==> src/rtl/process_scheduler.sv <==
// Time-slice scheduler sharing one program counter between NUM_PROC user programs and the OS.
// Counts retired instructions per quantum, saves relative resume addresses, dispatches round-robin.
module process_scheduler #(
  parameter int NUM_PROC    = 4,
  parameter int PID_W       = 2,
  parameter int QUANTUM     = 5,
  parameter int PROG_STRIDE = 1000,
  parameter int ADDR_W      = 32
) (
  input  logic                clock,
  input  logic                reset,
  input  logic                stop,
  input  logic                inst_valid,
  input  logic                end_program,
  input  logic [ADDR_W-1:0]   pc_next,
  input  logic                os_ack,
  input  logic                launch,
  input  logic [PID_W-1:0]    launch_pid,
  input  logic [ADDR_W-1:0]   launch_pc,
  output logic                load_pc,
  output logic [ADDR_W-1:0]   resume_pc,
  output logic                preempt,
  output logic                os_mode,
  output logic [PID_W-1:0]    cur_pid,
  output logic [NUM_PROC-1:0] ready,
  output logic                all_done
);

  localparam int QW = (QUANTUM < 2) ? 1 : $clog2(QUANTUM + 1);

  typedef enum logic [1:0] {ST_IDLE, ST_DISPATCH, ST_RUN, ST_OS} state_t;

  state_t               state_reg, state_next;
  logic [QW-1:0]        qcount_reg;
  logic [PID_W-1:0]     cur_pid_reg;
  logic [ADDR_W-1:0]    resume_pc_reg;
  logic [NUM_PROC-1:0]  ready_reg;
  logic                 all_done_reg;
  logic                 load_pc_reg, load_pc_next;
  logic                 preempt_reg, preempt_next;
  logic                 first_reg;
  logic [ADDR_W-1:0]    saved_pc_reg [NUM_PROC];
  logic [ADDR_W-1:0]    base_tbl [NUM_PROC];

  logic                 quantum_save, prog_end, all_done_set;
  logic [PID_W-1:0]     next_pid, scan_idx;
  int                   scan_start;

  genvar gi;
  generate
    for (gi = 0; gi < NUM_PROC; gi++) begin : g_base
      assign base_tbl[gi] = ADDR_W'((gi + 1) * PROG_STRIDE);
    end
  endgenerate

  // Round-robin pick: lowest offset from the scan start wins, so iterate from the far end down.
  always_comb begin
    scan_start = first_reg ? 0 : (int'(cur_pid_reg) + 1) % NUM_PROC;
    next_pid   = cur_pid_reg;
    scan_idx   = '0;
    for (int i = NUM_PROC - 1; i >= 0; i--) begin
      scan_idx = PID_W'((scan_start + i) % NUM_PROC);
      if (ready_reg[scan_idx]) next_pid = scan_idx;
    end
  end

  always_comb begin
    state_next   = state_reg;
    load_pc_next = 1'b0;
    preempt_next = 1'b0;
    quantum_save = 1'b0;
    prog_end     = 1'b0;
    all_done_set = 1'b0;
    case (state_reg)
      ST_IDLE: if (|ready_reg) state_next = ST_DISPATCH;
      ST_DISPATCH: begin
        state_next   = ST_RUN;
        load_pc_next = 1'b1;
      end
      ST_RUN: begin
        if (!stop) begin
          if (end_program) begin
            prog_end     = 1'b1;
            preempt_next = 1'b1;
            state_next   = ST_OS;
          end else if (inst_valid && qcount_reg == QW'(QUANTUM - 1)) begin
            quantum_save = 1'b1;
            preempt_next = 1'b1;
            state_next   = ST_OS;
          end
        end
      end
      ST_OS: begin
        if (os_ack) begin
          if (|ready_reg) begin
            state_next = ST_DISPATCH;
          end else begin
            state_next   = ST_IDLE;
            all_done_set = 1'b1;
          end
        end
      end
      default: state_next = ST_IDLE;
    endcase
  end

  always_ff @(posedge clock) begin
    if (!reset) begin
      state_reg     <= ST_IDLE;
      qcount_reg    <= '0;
      cur_pid_reg   <= '0;
      resume_pc_reg <= '0;
      ready_reg     <= '0;
      all_done_reg  <= 1'b0;
      load_pc_reg   <= 1'b0;
      preempt_reg   <= 1'b0;
      first_reg     <= 1'b1;
      for (int i = 0; i < NUM_PROC; i++) saved_pc_reg[i] <= '0;
    end else begin
      state_reg   <= state_next;
      load_pc_reg <= load_pc_next;
      preempt_reg <= preempt_next;
      if (state_reg == ST_DISPATCH) begin
        cur_pid_reg   <= next_pid;
        resume_pc_reg <= base_tbl[next_pid] + saved_pc_reg[next_pid];
        qcount_reg    <= '0;
        first_reg     <= 1'b0;
      end else if (state_reg == ST_RUN && !stop && inst_valid && !end_program) begin
        qcount_reg <= qcount_reg + QW'(1);
      end
      if (prog_end) ready_reg[cur_pid_reg] <= 1'b0;
      if (quantum_save) saved_pc_reg[cur_pid_reg] <= pc_next - base_tbl[cur_pid_reg];
      if (all_done_set) all_done_reg <= 1'b1;
      // Launch is written last so it overrides a same-cycle end or quantum save on its slot.
      if (launch) begin
        ready_reg[launch_pid]    <= 1'b1;
        saved_pc_reg[launch_pid] <= launch_pc;
        all_done_reg             <= 1'b0;
      end
    end
  end

  assign load_pc   = load_pc_reg;
  assign preempt   = preempt_reg;
  assign resume_pc = resume_pc_reg;
  assign os_mode   = (state_reg == ST_OS);
  assign cur_pid   = cur_pid_reg;
  assign ready     = ready_reg;
  assign all_done  = all_done_reg;

endmodule

==> config.mk <==
export PLATFORM = ihp-sg13g2
export DESIGN_NAME = process_scheduler
export DESIGN_NICKNAME = d
export VERILOG_FILES = /design/src/rtl/process_scheduler.sv
export SDC_FILE = /design/constraint.sdc
export NUM_CORES = 1
export LEC_CHECK = 0
export BUFFER_PORTS_ARGS = -buffer_cell sg13g2_buf_2
export CAP_MARGIN = 20
export CORE_MARGIN = 17
export CORE_UTILIZATION = 54
export DETAILED_ROUTE_END_ITERATION = 8
export PLACE_DENSITY = 0.84
export SETUP_SLACK_MARGIN = 0.1
export SLEW_MARGIN = 20
export SYNTH_ARGS = -nofsm -noshare
export SYNTH_HDL_FRONTEND = slang
export SYNTH_SLANG_ARGS = --single-unit
==> constraint.sdc <==
create_clock -name clock -period 6 [get_ports clock]
set_clock_uncertainty 0.05 [all_clocks]
set_input_delay 0.6 -clock clock [delete_from_list [all_inputs] [get_ports clock]]
set_output_delay 0.6 -clock clock [all_outputs]
set_load 0.02 [all_outputs]
==> reports/results.tsv, run 1 <==
metric	value	unit
status	complete, but fails checks	
violations	fanout limit	
grt_max_degree	17	
syn_avg_cell_area	17.20	um2
synth_seq_cells	175	
stdcell_area	21470	um2
p_total	3.270	mW
final.setup.tns	0	ns
dpl_cell_area	19890	um2
end_kind	register	
ctsHoldBuffers	0	
cts_tree	done	
port_buffers	114	
wl_metal2	20230	um
netlist_area	17760	um2
top_usage_layer	Metal2	
gp_congestion	0.5108	
rows	47	
synth_top_area_share	0.4828	
drtIter0Drc	678	
hold_violations	0	
criticalPathCategory	register to register	
routed_wl	42220	um
route.detailed.drc	0	
dr_wl_metal3	19180	um
largest_reg_flops	128	
firstDrtPassIters	5	
worst_pin_slew	0.6996	ns
period_needed	3.821	ns
overflow	0	
required	6.20	ns
ys_types	37	
cts_buffers	49	
initial_utilization	0.5525	
cts_setup_buffers	0	
ys_warn_count	1	
clockBufferDepth	3	
fmax	261.7	MHz
max-cap-violations	0	
hpwl	32420	um
rsz0062_at_grt	no	
drive_above_1_share	0.1226	
p_per_area	152.3	nW/um2
tap_cells	0	
synth.area.top_cells	dfrbpq_1 48%, o21ai_1 8.4%, a22oi_1 7.5%, mux4_1 6.2%, nand2_1 4.9%	
cts.sinks	175	
yosys.area.top_type	dfrbpq_1	
metal3_usage	0.1932	
grtUsagemetal4	0.004379	
coreArea	32150	um2
synth_cells	1033	
cts_resized	0	
yosysSeqAreaShare	0.4828	
wire_per_inst	30.44	um
chipWidth	215.4	um
antennaDiodeCount	0	
num_vias	9123	
h-tree-depth	5	
die_area	46380	um2
root_buffer	buf_8	
startpoint_type	register	
grt_util_all_layers	0.1204	
crit_arrival	4.02	ns
grtUsagemetal2	0.2950	
leakage	798.9	nW
min_path_type	register to register	
max-slew-margin-rel	0.7210	
vdd_drop_max	2883	uV
clkLatencyLatePin	0.38	ns
path_clk_slew	0.03	ns
vias_per_cell	6.578	
grt_pass1_wl	63960	um
chipHeight	215.4	um
fin_crit_sh	0.6368	
nNetsFinal	1447	
syn_to_final_growth	20.88	%
io_pins	115	
drv_fanout	1	
antenna_found_initial	0	
ant_nets	0	
setup_viol	0	
ys.flop_type	dfrbpq_1	
cp_max_fo	8	
maxSlewViolCount	0	
wl_metal4	2765	um
grt_pass1_vias	9012	
==> cell usage after synthesis (16+ instances only) <==
cell type and n:
xor2_1 35, and2_1 19, a21oi_1 38, nor2_1 37, o21ai_1 164, dfrbpq_1 175, mux4_1 29, nand3_1 24
mux2_1 21, buf_1 66, nand2b_1 20, xnor2_1 20, nor3_1 16, nand2_1 119, a22oi_1 123, inv_1 31
==> logic make-up (layout without fill, tap and decap cells) <==
logic type,count (synthesis),after routing,share of synthesized area
buffers and inverters,119,299,0.05609
XOR/XNOR,55,55,0.04496
other,1,175,0.0004087
multiplexers,50,50,0.08368
AND/OR/NAND/NOR,292,292,0.1412
AO/OA/AOI/OAI,341,341,0.1909
flip-flops,175,175,0.4828
==> metal layers <==
| metal | vias up | part of all wire |
|---|---|---|
| Metal1 | 4427 | - |
| Metal2 | 4252 | 0.48 |
| Metal3 | 437 | 0.45 |
| Metal4 | 7 | 0.065 |
| Metal5 | - | 0.0011 |
==> cell type report <==
cell class,instances,area [um2]
Fill cell,1524,10680
Clock buffer,49,1504
Inverter,32,176.0
Multi-Input combinational cell,738,8187
Tie cell,175,1270
Clock inverter,15,81.65
Timing Repair Buffer,203,1680
Sequential cell,175,8573
==> critical path: stages (launching register included) <==
cell and delay (ns):
dfrbpq_1 0.21, buf_1 0.17, buf_1 0.18, buf_1 0.22, nor2_1 0.08, mux2_1 0.14
o21ai_1 0.12, and2_1 0.21, buf_1 0.24, buf_1 0.24, buf_1 0.28, buf_1 0.22
buf_1 0.26, mux4_1 0.21, nand3_1 0.16, nor4_2 0.29, nand4_1 0.20, xor2_1 0.14
o21ai_1 0.09
==> power by group <==
part | total [mW] | switching (mW) | internal [mW]
Clock | 1.20 | 0.399 | 0.799
Combinational | 0.412 | 0.218 | 0.193
Sequential | 1.66 | 0.0219 | 1.64
Total | 3.27 | 0.639 | 2.63
==> per-stage QoR <==
stage / hold WS (ns) / util / setup WS [ns] / cells
floorplan: 0.2102 / - / 3.857 / 1207
global placement: 0.2213 / 0.6185 / 2.485 / 1323
detailed placement: 0.2276 / 0.6185 / 2.256 / 1323
CTS: 0.2357 / 0.6679 / 2.217 / 1387
global route: 0.2528 / 0.6679 / 1.901 / 1387
finish: 0.2317 / 0.6679 / 2.179 / 1387
==> worst paths after layout <==
| path | slack (ns) | end | cells past startpoint | from |
|---|---|---|---|---|
| worst max-delay path | 2.18 | resume_pc[29] | 18 | cur_pid[0] |
| worst min-delay path | 0.23 | resume_pc[12] | 2 | resume_pc[12] |
| worst max register to register | 2.18 | resume_pc[29] | 18 | cur_pid[0] |
| worst min register to register | 0.23 | resume_pc[12] | 2 | resume_pc[12] |
==> cells in the final DEF (no fill, tap or decap), drive strengths merged <==
| cell type | count |
|---|---|
| a22oi | 123 |
| mux4 | 29 |
| nand3b | 8 |
| nand2b | 21 |
| or4 | 3 |
| a221oi | 10 |
| xor2 | 35 |
| buf | 252 |
| inv | 47 |
| nand2 | 120 |
| o21ai | 164 |
| and2 | 19 |
| a21oi | 39 |
| nor2b | 14 |
| nand3 | 24 |
| and3 | 4 |
| dfrbpq | 175 |
| nor4 | 7 |
| nand4 | 9 |
| a21o | 5 |
| xnor2 | 20 |
| mux2 | 21 |
| nor3 | 16 |
| tiehi | 175 |
| and4 | 1 |
| nor2 | 37 |
| or3 | 2 |
| or2 | 7 |
Power figures use the tool's default switching activity.
==> inputs of run 2 (changes only) <==
Settings changed: ABC_AREA set to 1, PLACE_DENSITY 0.84 to 0.87.
Clock period 6 ns to 3.4 ns, I/O delays scaled along.
==> run 2 against run 1 <==
  * The run ends with fanout limit, setup timing unresolved
  * Fmax down 2.6%
  * Flip-flop and latch count unchanged
  * Die area rose by 0.94%
  * Via count rose by 25%
  * Critical path depth grew 27
  * Global-route usage increased by 0.57 points
  * Hold slack lost 0.19 ns
  * Synthesized cell count is 23% higher
  * Critical endpoint is now saved_pc_reg[3][5]
==> reports/results.tsv, run 2 <==
metric	value	unit	change
yosys.area_share.xor_xnor	0.02263		-0.02232
min_path_type	input pin to register		
ys_types	39		+5.4%
fin_crit_sh	1.154		+0.5175
antenna_found_initial	0		unchanged
path_common_cell	buf_1		
coreArea	32320	um2	+0.53%
fill_cells	1409		-7.5%
io_pins	115		unchanged
fmax	254.8	MHz	-2.6%
dp.cells	1589		+20%
slowest_stage	dfrbpq_2		
fin_ws	-0.5247	ns	-2.704 ns
ys.flop_type	dfrbpq_1		
synthMuxAreaShare	0.003031		-0.08065
synth_cells	1268		+23%
synth_top_area_share	0.4774		-0.005377
initial_utilization	0.5557		+0.003204
chipHeight	216.4	um	+0.47%
nNetsFinal	1865		+29%
final.setup.tns	-6.459	ns	-6.459 ns
synth.area.top_cells	dfrbpq_1 48%, nand2_1 14%, nand3_1 6.5%, o21ai_1 4.9%, a22oi_1 3.8%		
synth_seq_cells	175		unchanged
hpwl	32880	um	+1.4%
violations	fanout limit, setup timing		
yosysSeqAreaShare	0.4774		-0.005377
overflow	0		unchanged
syn_to_final_growth	30.22	%	
chipWidth	216.4	um	+0.47%
wire_per_inst	27.99	um	-8.0%
p_total	6.296	mW	+93%
holdWs	0.04365	ns	-0.1881 ns
synth.top_cells.by_count	355 x nand2_1, 175 x dfrbpq_1, 129 x nand3_1		
clkLatencyLatePin	0.38	ns	about the same
drv_fanout	1		unchanged
yosysMostFrequentCell	nand2_1		
maxSlewViolCount	0		unchanged
worst_pin_slew	0.5783	ns	-0.1214 ns
cts_buffers	49		unchanged
max-slew-margin-rel	0.7694		+0.04840
end_kind	register		
tap_cells	0		unchanged
multi_input_area	8207	um2	+0.24%
gp_congestion	0.5196		+1.7%
final_cell_mix	343 x nand2_1, 222 x buf_1, 175 x tiehi		
layout_commonest_cell	nand2_1		
drive_above_1_share	0.1546		+0.03200
vdd_drop_max	5970	uV	+110%
status	complete, but fails checks		
stdcell_count	1805		+30%
path_clk_slew	0.03	ns	about the same
hold_violations	0		unchanged
grt_pass1_wl	69780	um	+9.1%
startpoint_type	register		
largest_reg_flops	128		unchanged
cp_max_fo	5		-3
firstDrtPassIters	6		+1
period_needed	3.925	ns	+0.1038 ns
cts_tree	done		
grt_pass1_vias	10330		+15%
ant_nets	0		unchanged
synth_comb_area_leader	simple AND/OR/NAND/NOR gates		
h-tree-depth	5		unchanged
cp_slowest_stage_delay	0.22	ns	-0.07 ns
route.detailed.drc	0		unchanged
antennaDiodeCount	0		unchanged
die_area	46820	um2	+0.94%
rows	47		unchanged
clockBufferDepth	3		unchanged
routed_wl	50520	um	+20%
rsz0062_at_grt	yes		
grt_util_all_layers	0.1261		+0.005696
cts.sinks	175		unchanged
criticalPathCategory	register to register		
vias_per_cell	6.306		-4.1%
port_buffers	114		unchanged
netlist_area	17960	um2	+1.1%
max-cap-violations	0		unchanged
root_buffer	buf_8		
grt_max_degree	17		unchanged
crit_arrival	4.12	ns	+0.10 ns
leakage	722.1	nW	-9.6%
yosys.area.top_type	dfrbpq_1		
ys_warn_count	1		unchanged
required	3.59	ns	-2.61 ns
synth-compound-area-share	0.1416		-0.04928
p_per_area	269.2	nW/um2	+77%
num_vias	11380		+25%
setup_viol	41		+41
drtIter0Drc	1009		+49%
yosys.area_share.simple	0.2833		+0.1421
syn_avg_cell_area	14.16	um2	-18%
final-seq-area	8577	um2	about the same
==> run 2: layout make-up <==
cell class                 count  area share
sequential                   175      0.3667
multi-input combinational    907      0.3509
clock buffer                  49     0.06431
inverter                     115     0.02785
clock inverter                15    0.003491
timing repair buffer         369      0.1324
tie                          175     0.05431
==> run 2: cell families after synthesis <==
family | count (synthesis)
AND/OR/NAND/NOR | 625
AO/OA/AOI/OAI | 251
buffers and inverters | 185
flip-flops | 175
XOR/XNOR | 28
multiplexers | 3
other | 1
==> run 2: critical path, delay by kind of cell (launching register included) <==
family	cells	cell delay, ns
compound gates	3	0.28
simple gates	4	0.36
xor+xnor	1	0.17
buf+inv	37	2.71
flops	1	0.22
==> run 2: power by group <==
part	switching, mW	total (mW)	internal, mW
Sequential	0.0418	2.97	2.93
Clock	0.703	2.11	1.41
Combinational	0.775	1.21	0.439
==> run 2: per-stage QoR <==
| stage | util | area (um2) | setup slack, ns |
|---|---|---|---|
| global route | 0.7236 | 23390 | -0.6687 |
| CTS | 0.6977 | 22550 | 0.08960 |
| detailed placement | 0.6315 | 20410 | -0.1380 |
| global placement | 0.6315 | 20410 | 0.04036 |
| finish | 0.7236 | 23390 | -0.5247 |
| floorplan | - | 19220 | 0.3610 |
==> run 2: routing by layer <==
metal | track usage | vias to the layer above | routed length [um]
Metal5 | 0 | - | 307
Metal4 | 0.01568 | 48 | 6705
Metal3 | 0.1936 | 920 | 20240
Metal2 | 0.3102 | 5177 | 23260
Metal1 | - | 5237 | -
==> run 2: path summary, 6_finish.rpt <==
kind / from / to / slack (ns) / cells after the start
min: launch / all_done / 0.04 / 2
min reg2reg: all_done / all_done / 0.24 / 2
max: cur_pid[1] / saved_pc_reg[3][5] / -0.52 / 45
max reg2reg: cur_pid[1] / saved_pc_reg[3][5] / -0.52 / 45
==> run 2: what timing repair did <==
action,in CTS,in global routing
setup endpoints to repair,32,60
pin swaps,8,18
hold buffers,0,0
endpoints found under the hold margin,0,0
setup buffers,72,80
gates resized for setup,5,54
==> inputs of run 3 (changes only) <==
Settings changed: CORE_ASPECT_RATIO set to 1.2, SETUP_SLACK_MARGIN 0.1 to not set.
==> run 3 against run 2 <==
  * The run ends with fanout limit unresolved
  * Count of clock-buffer cells in the layout did not move
  * Register-to-register slack improved by 0.64 ns
  * Die area rose by 0.11%
  * Combinational power fell by 13%
  * Global-route usage fell by 1.0 points
  * Highest routed layer unchanged
==> reports/results.tsv, run 3 (synthesis results as in run 2) <==
metric	value	unit	change
status	complete, but fails checks		
violations	fanout limit		
cts.sinks	175		unchanged
overflow	0		unchanged
hpwl	31980	um	-2.7%
path_common_cell	nor2_2		
antenna_found_initial	0		unchanged
rr_worst_depth	32		-29%
wl_metal2	21260	um	-8.6%
required	3.59	ns	about the same
grt_max_degree	17		unchanged
holdWs	0.04864	ns	+0.004994 ns
root_buffer	buf_8		
drtIter0Drc	850		-16%
end_kind	register		
cp_slowest_stage_delay	0.24	ns	+0.02 ns
worst_pin_slew	0.5901	ns	+0.01186 ns
num_vias	10100		-11%
setup_viol	0		-100%
path_clk_slew	0.03	ns	about the same
io_pins	115		unchanged
chipHeight	233.8	um	+8.0%
hold_violations	0		unchanged
criticalPathCategory	register to register		
coreArea	32640	um2	+1.0%
period_needed	3.280	ns	-0.6443 ns
grt_pass1_wl	63030	um	-9.7%
cts_tree	done		
maxSlewViolCount	0		unchanged
cts_buffers	49		unchanged
antennaDiodeCount	0		unchanged
layout_commonest_cell	nand2_1		
vias_per_cell	5.949		-5.7%
dp_slack	-0.1407	ns	-0.002657 ns
route.detailed.drc	0		unchanged
fmax	304.8	MHz	+20%
port_buffers	114		unchanged
ant_nets	0		unchanged
crit_start	cur_pid[0]		
drv_fanout	1		unchanged
fin_crit_sh	0.9648		-0.1895
startpoint_type	register		
fin_ws	0.1196	ns	+0.6443 ns
final_cell_mix	343 x nand2_1, 175 x tiehi, 173 x dfrbpq_1		
leakage	767.8	nW	+6.3%
largest_reg_flops	128		unchanged
max-slew-margin-rel	0.7646		-0.004729
hp-start	launch		
r2r_end	saved_pc_reg[3][28]		
p_per_area	272.3	nW/um2	+1.1%
dr_wl_metal3	17550	um	-13%
vdd_drop_max	10500	uV	+76%
rsz0062_at_grt	yes		
tap_cells	0		unchanged
rows	52		+11%
syn_to_final_growth	24.92	%	
slowest_stage	dfrbpq_2		
max-cap-violations	0		unchanged
die_area	46870	um2	+0.11%
grt_util_all_layers	0.1157		-0.01042
utilization	0.6873		-0.03632
firstDrtPassIters	5		-1
h-tree-depth	5		unchanged
r2r_start	cur_pid[0]		
dpl_cell_area	20360	um2	-0.27%
gp_congestion	0.4800		-7.6%
routed_wl	42160	um	-17%
drive_above_1_share	0.1490		-0.005572
initial_utilization	0.5502		-0.005529
clkLatencyLatePin	0.38	ns	about the same
stdcell_area	22440	um2	-4.1%
cp_max_fo	5		unchanged
worst-r2r-setup-slack	0.12	ns	+0.64 ns
crit_arrival	3.47	ns	-0.65 ns
wire_per_inst	24.83	um	-11%
clockBufferDepth	3		unchanged
crit_path_end	saved_pc_reg[3][28]		
nNetsFinal	1758		-5.7%
wl_metal4	3254	um	-51%
grt_pass1_vias	9469		-8.3%
chipWidth	200.5	um	-7.3%
min_path_type	input pin to register		
fill_cells	1604		+14%
==> run 3: cell count changes in the layout (fill, tap and decap cells not counted), moves of 2 or more <==
cell	previous run	this run
buf_1	222	133
buf_2	134	124
buf_8	42	35
nand2b_1	13	15
nand2b_2	5	3
nor2_1	35	39
nor2_2	22	18
==> run 3: critical path, delay by kind of cell, from the launching register on <==
family	cells	cell delay [ns]
AND/OR/NAND/NOR	26	2.15
buffers and inverters	1	0.04
flip-flops	1	0.24
AO/OA/AOI/OAI	4	0.51
XOR/XNOR	1	0.13
==> run 3: power breakdown <==
group,internal [mW],switching [mW]
Clock,1.41,0.687
Sequential,2.93,0.0388
Combinational,0.358,0.688
==> run 3: through the flow <==
step | TNS, ns | power, mW | cells
after floorplan | 0 | 3.622 | 1442
after global placement | -0.01929 | 3.911 | 1586
after detailed placement | -1.444 | 3.936 | 1586
after CTS | 0 | 6.027 | 1653
after global routing | -1.175 | 6.315 | 1698
final | 0 | 6.109 | 1698
==> run 3: timing repair <==
item                                    CTS  global route
pin swaps                                 4            34
hold buffers                              0             0
endpoints found under the setup margin   27            38
setup buffers                             3            45
resized for setup                         3            28
==> run 3: how the worst min path moves through the flow <==
stage | endpoint | cells after the start
floorplan | saved_pc_reg[3][31] | 2
global placement | saved_pc_reg[3][26] | 2
detailed placement | saved_pc_reg[3][24] | 2
CTS | all_done | 2
global route | all_done | 2
finish | all_done | 2
==> run 3: final cells by class <==
cell class              instances  area, um2  share of cell area
multi-input cells             907       8168              0.3641
repair buffers                262       2181             0.09720
inverters                     115      655.0             0.02919
clock inverters                15      81.65            0.003639
flip-flops and latches        175       8577              0.3823
clock buffers                  49       1504             0.06704
tie cells                     175       1270             0.05661
==> run 3: routing by layer <==
layer   up-vias  global-route usage  part of all wire
Metal5        -                   0            0.0021
Metal4       11            0.002983             0.077
Metal3      527              0.1772              0.42
Metal2     4545              0.2943              0.50
Metal1     5018                   -                 -
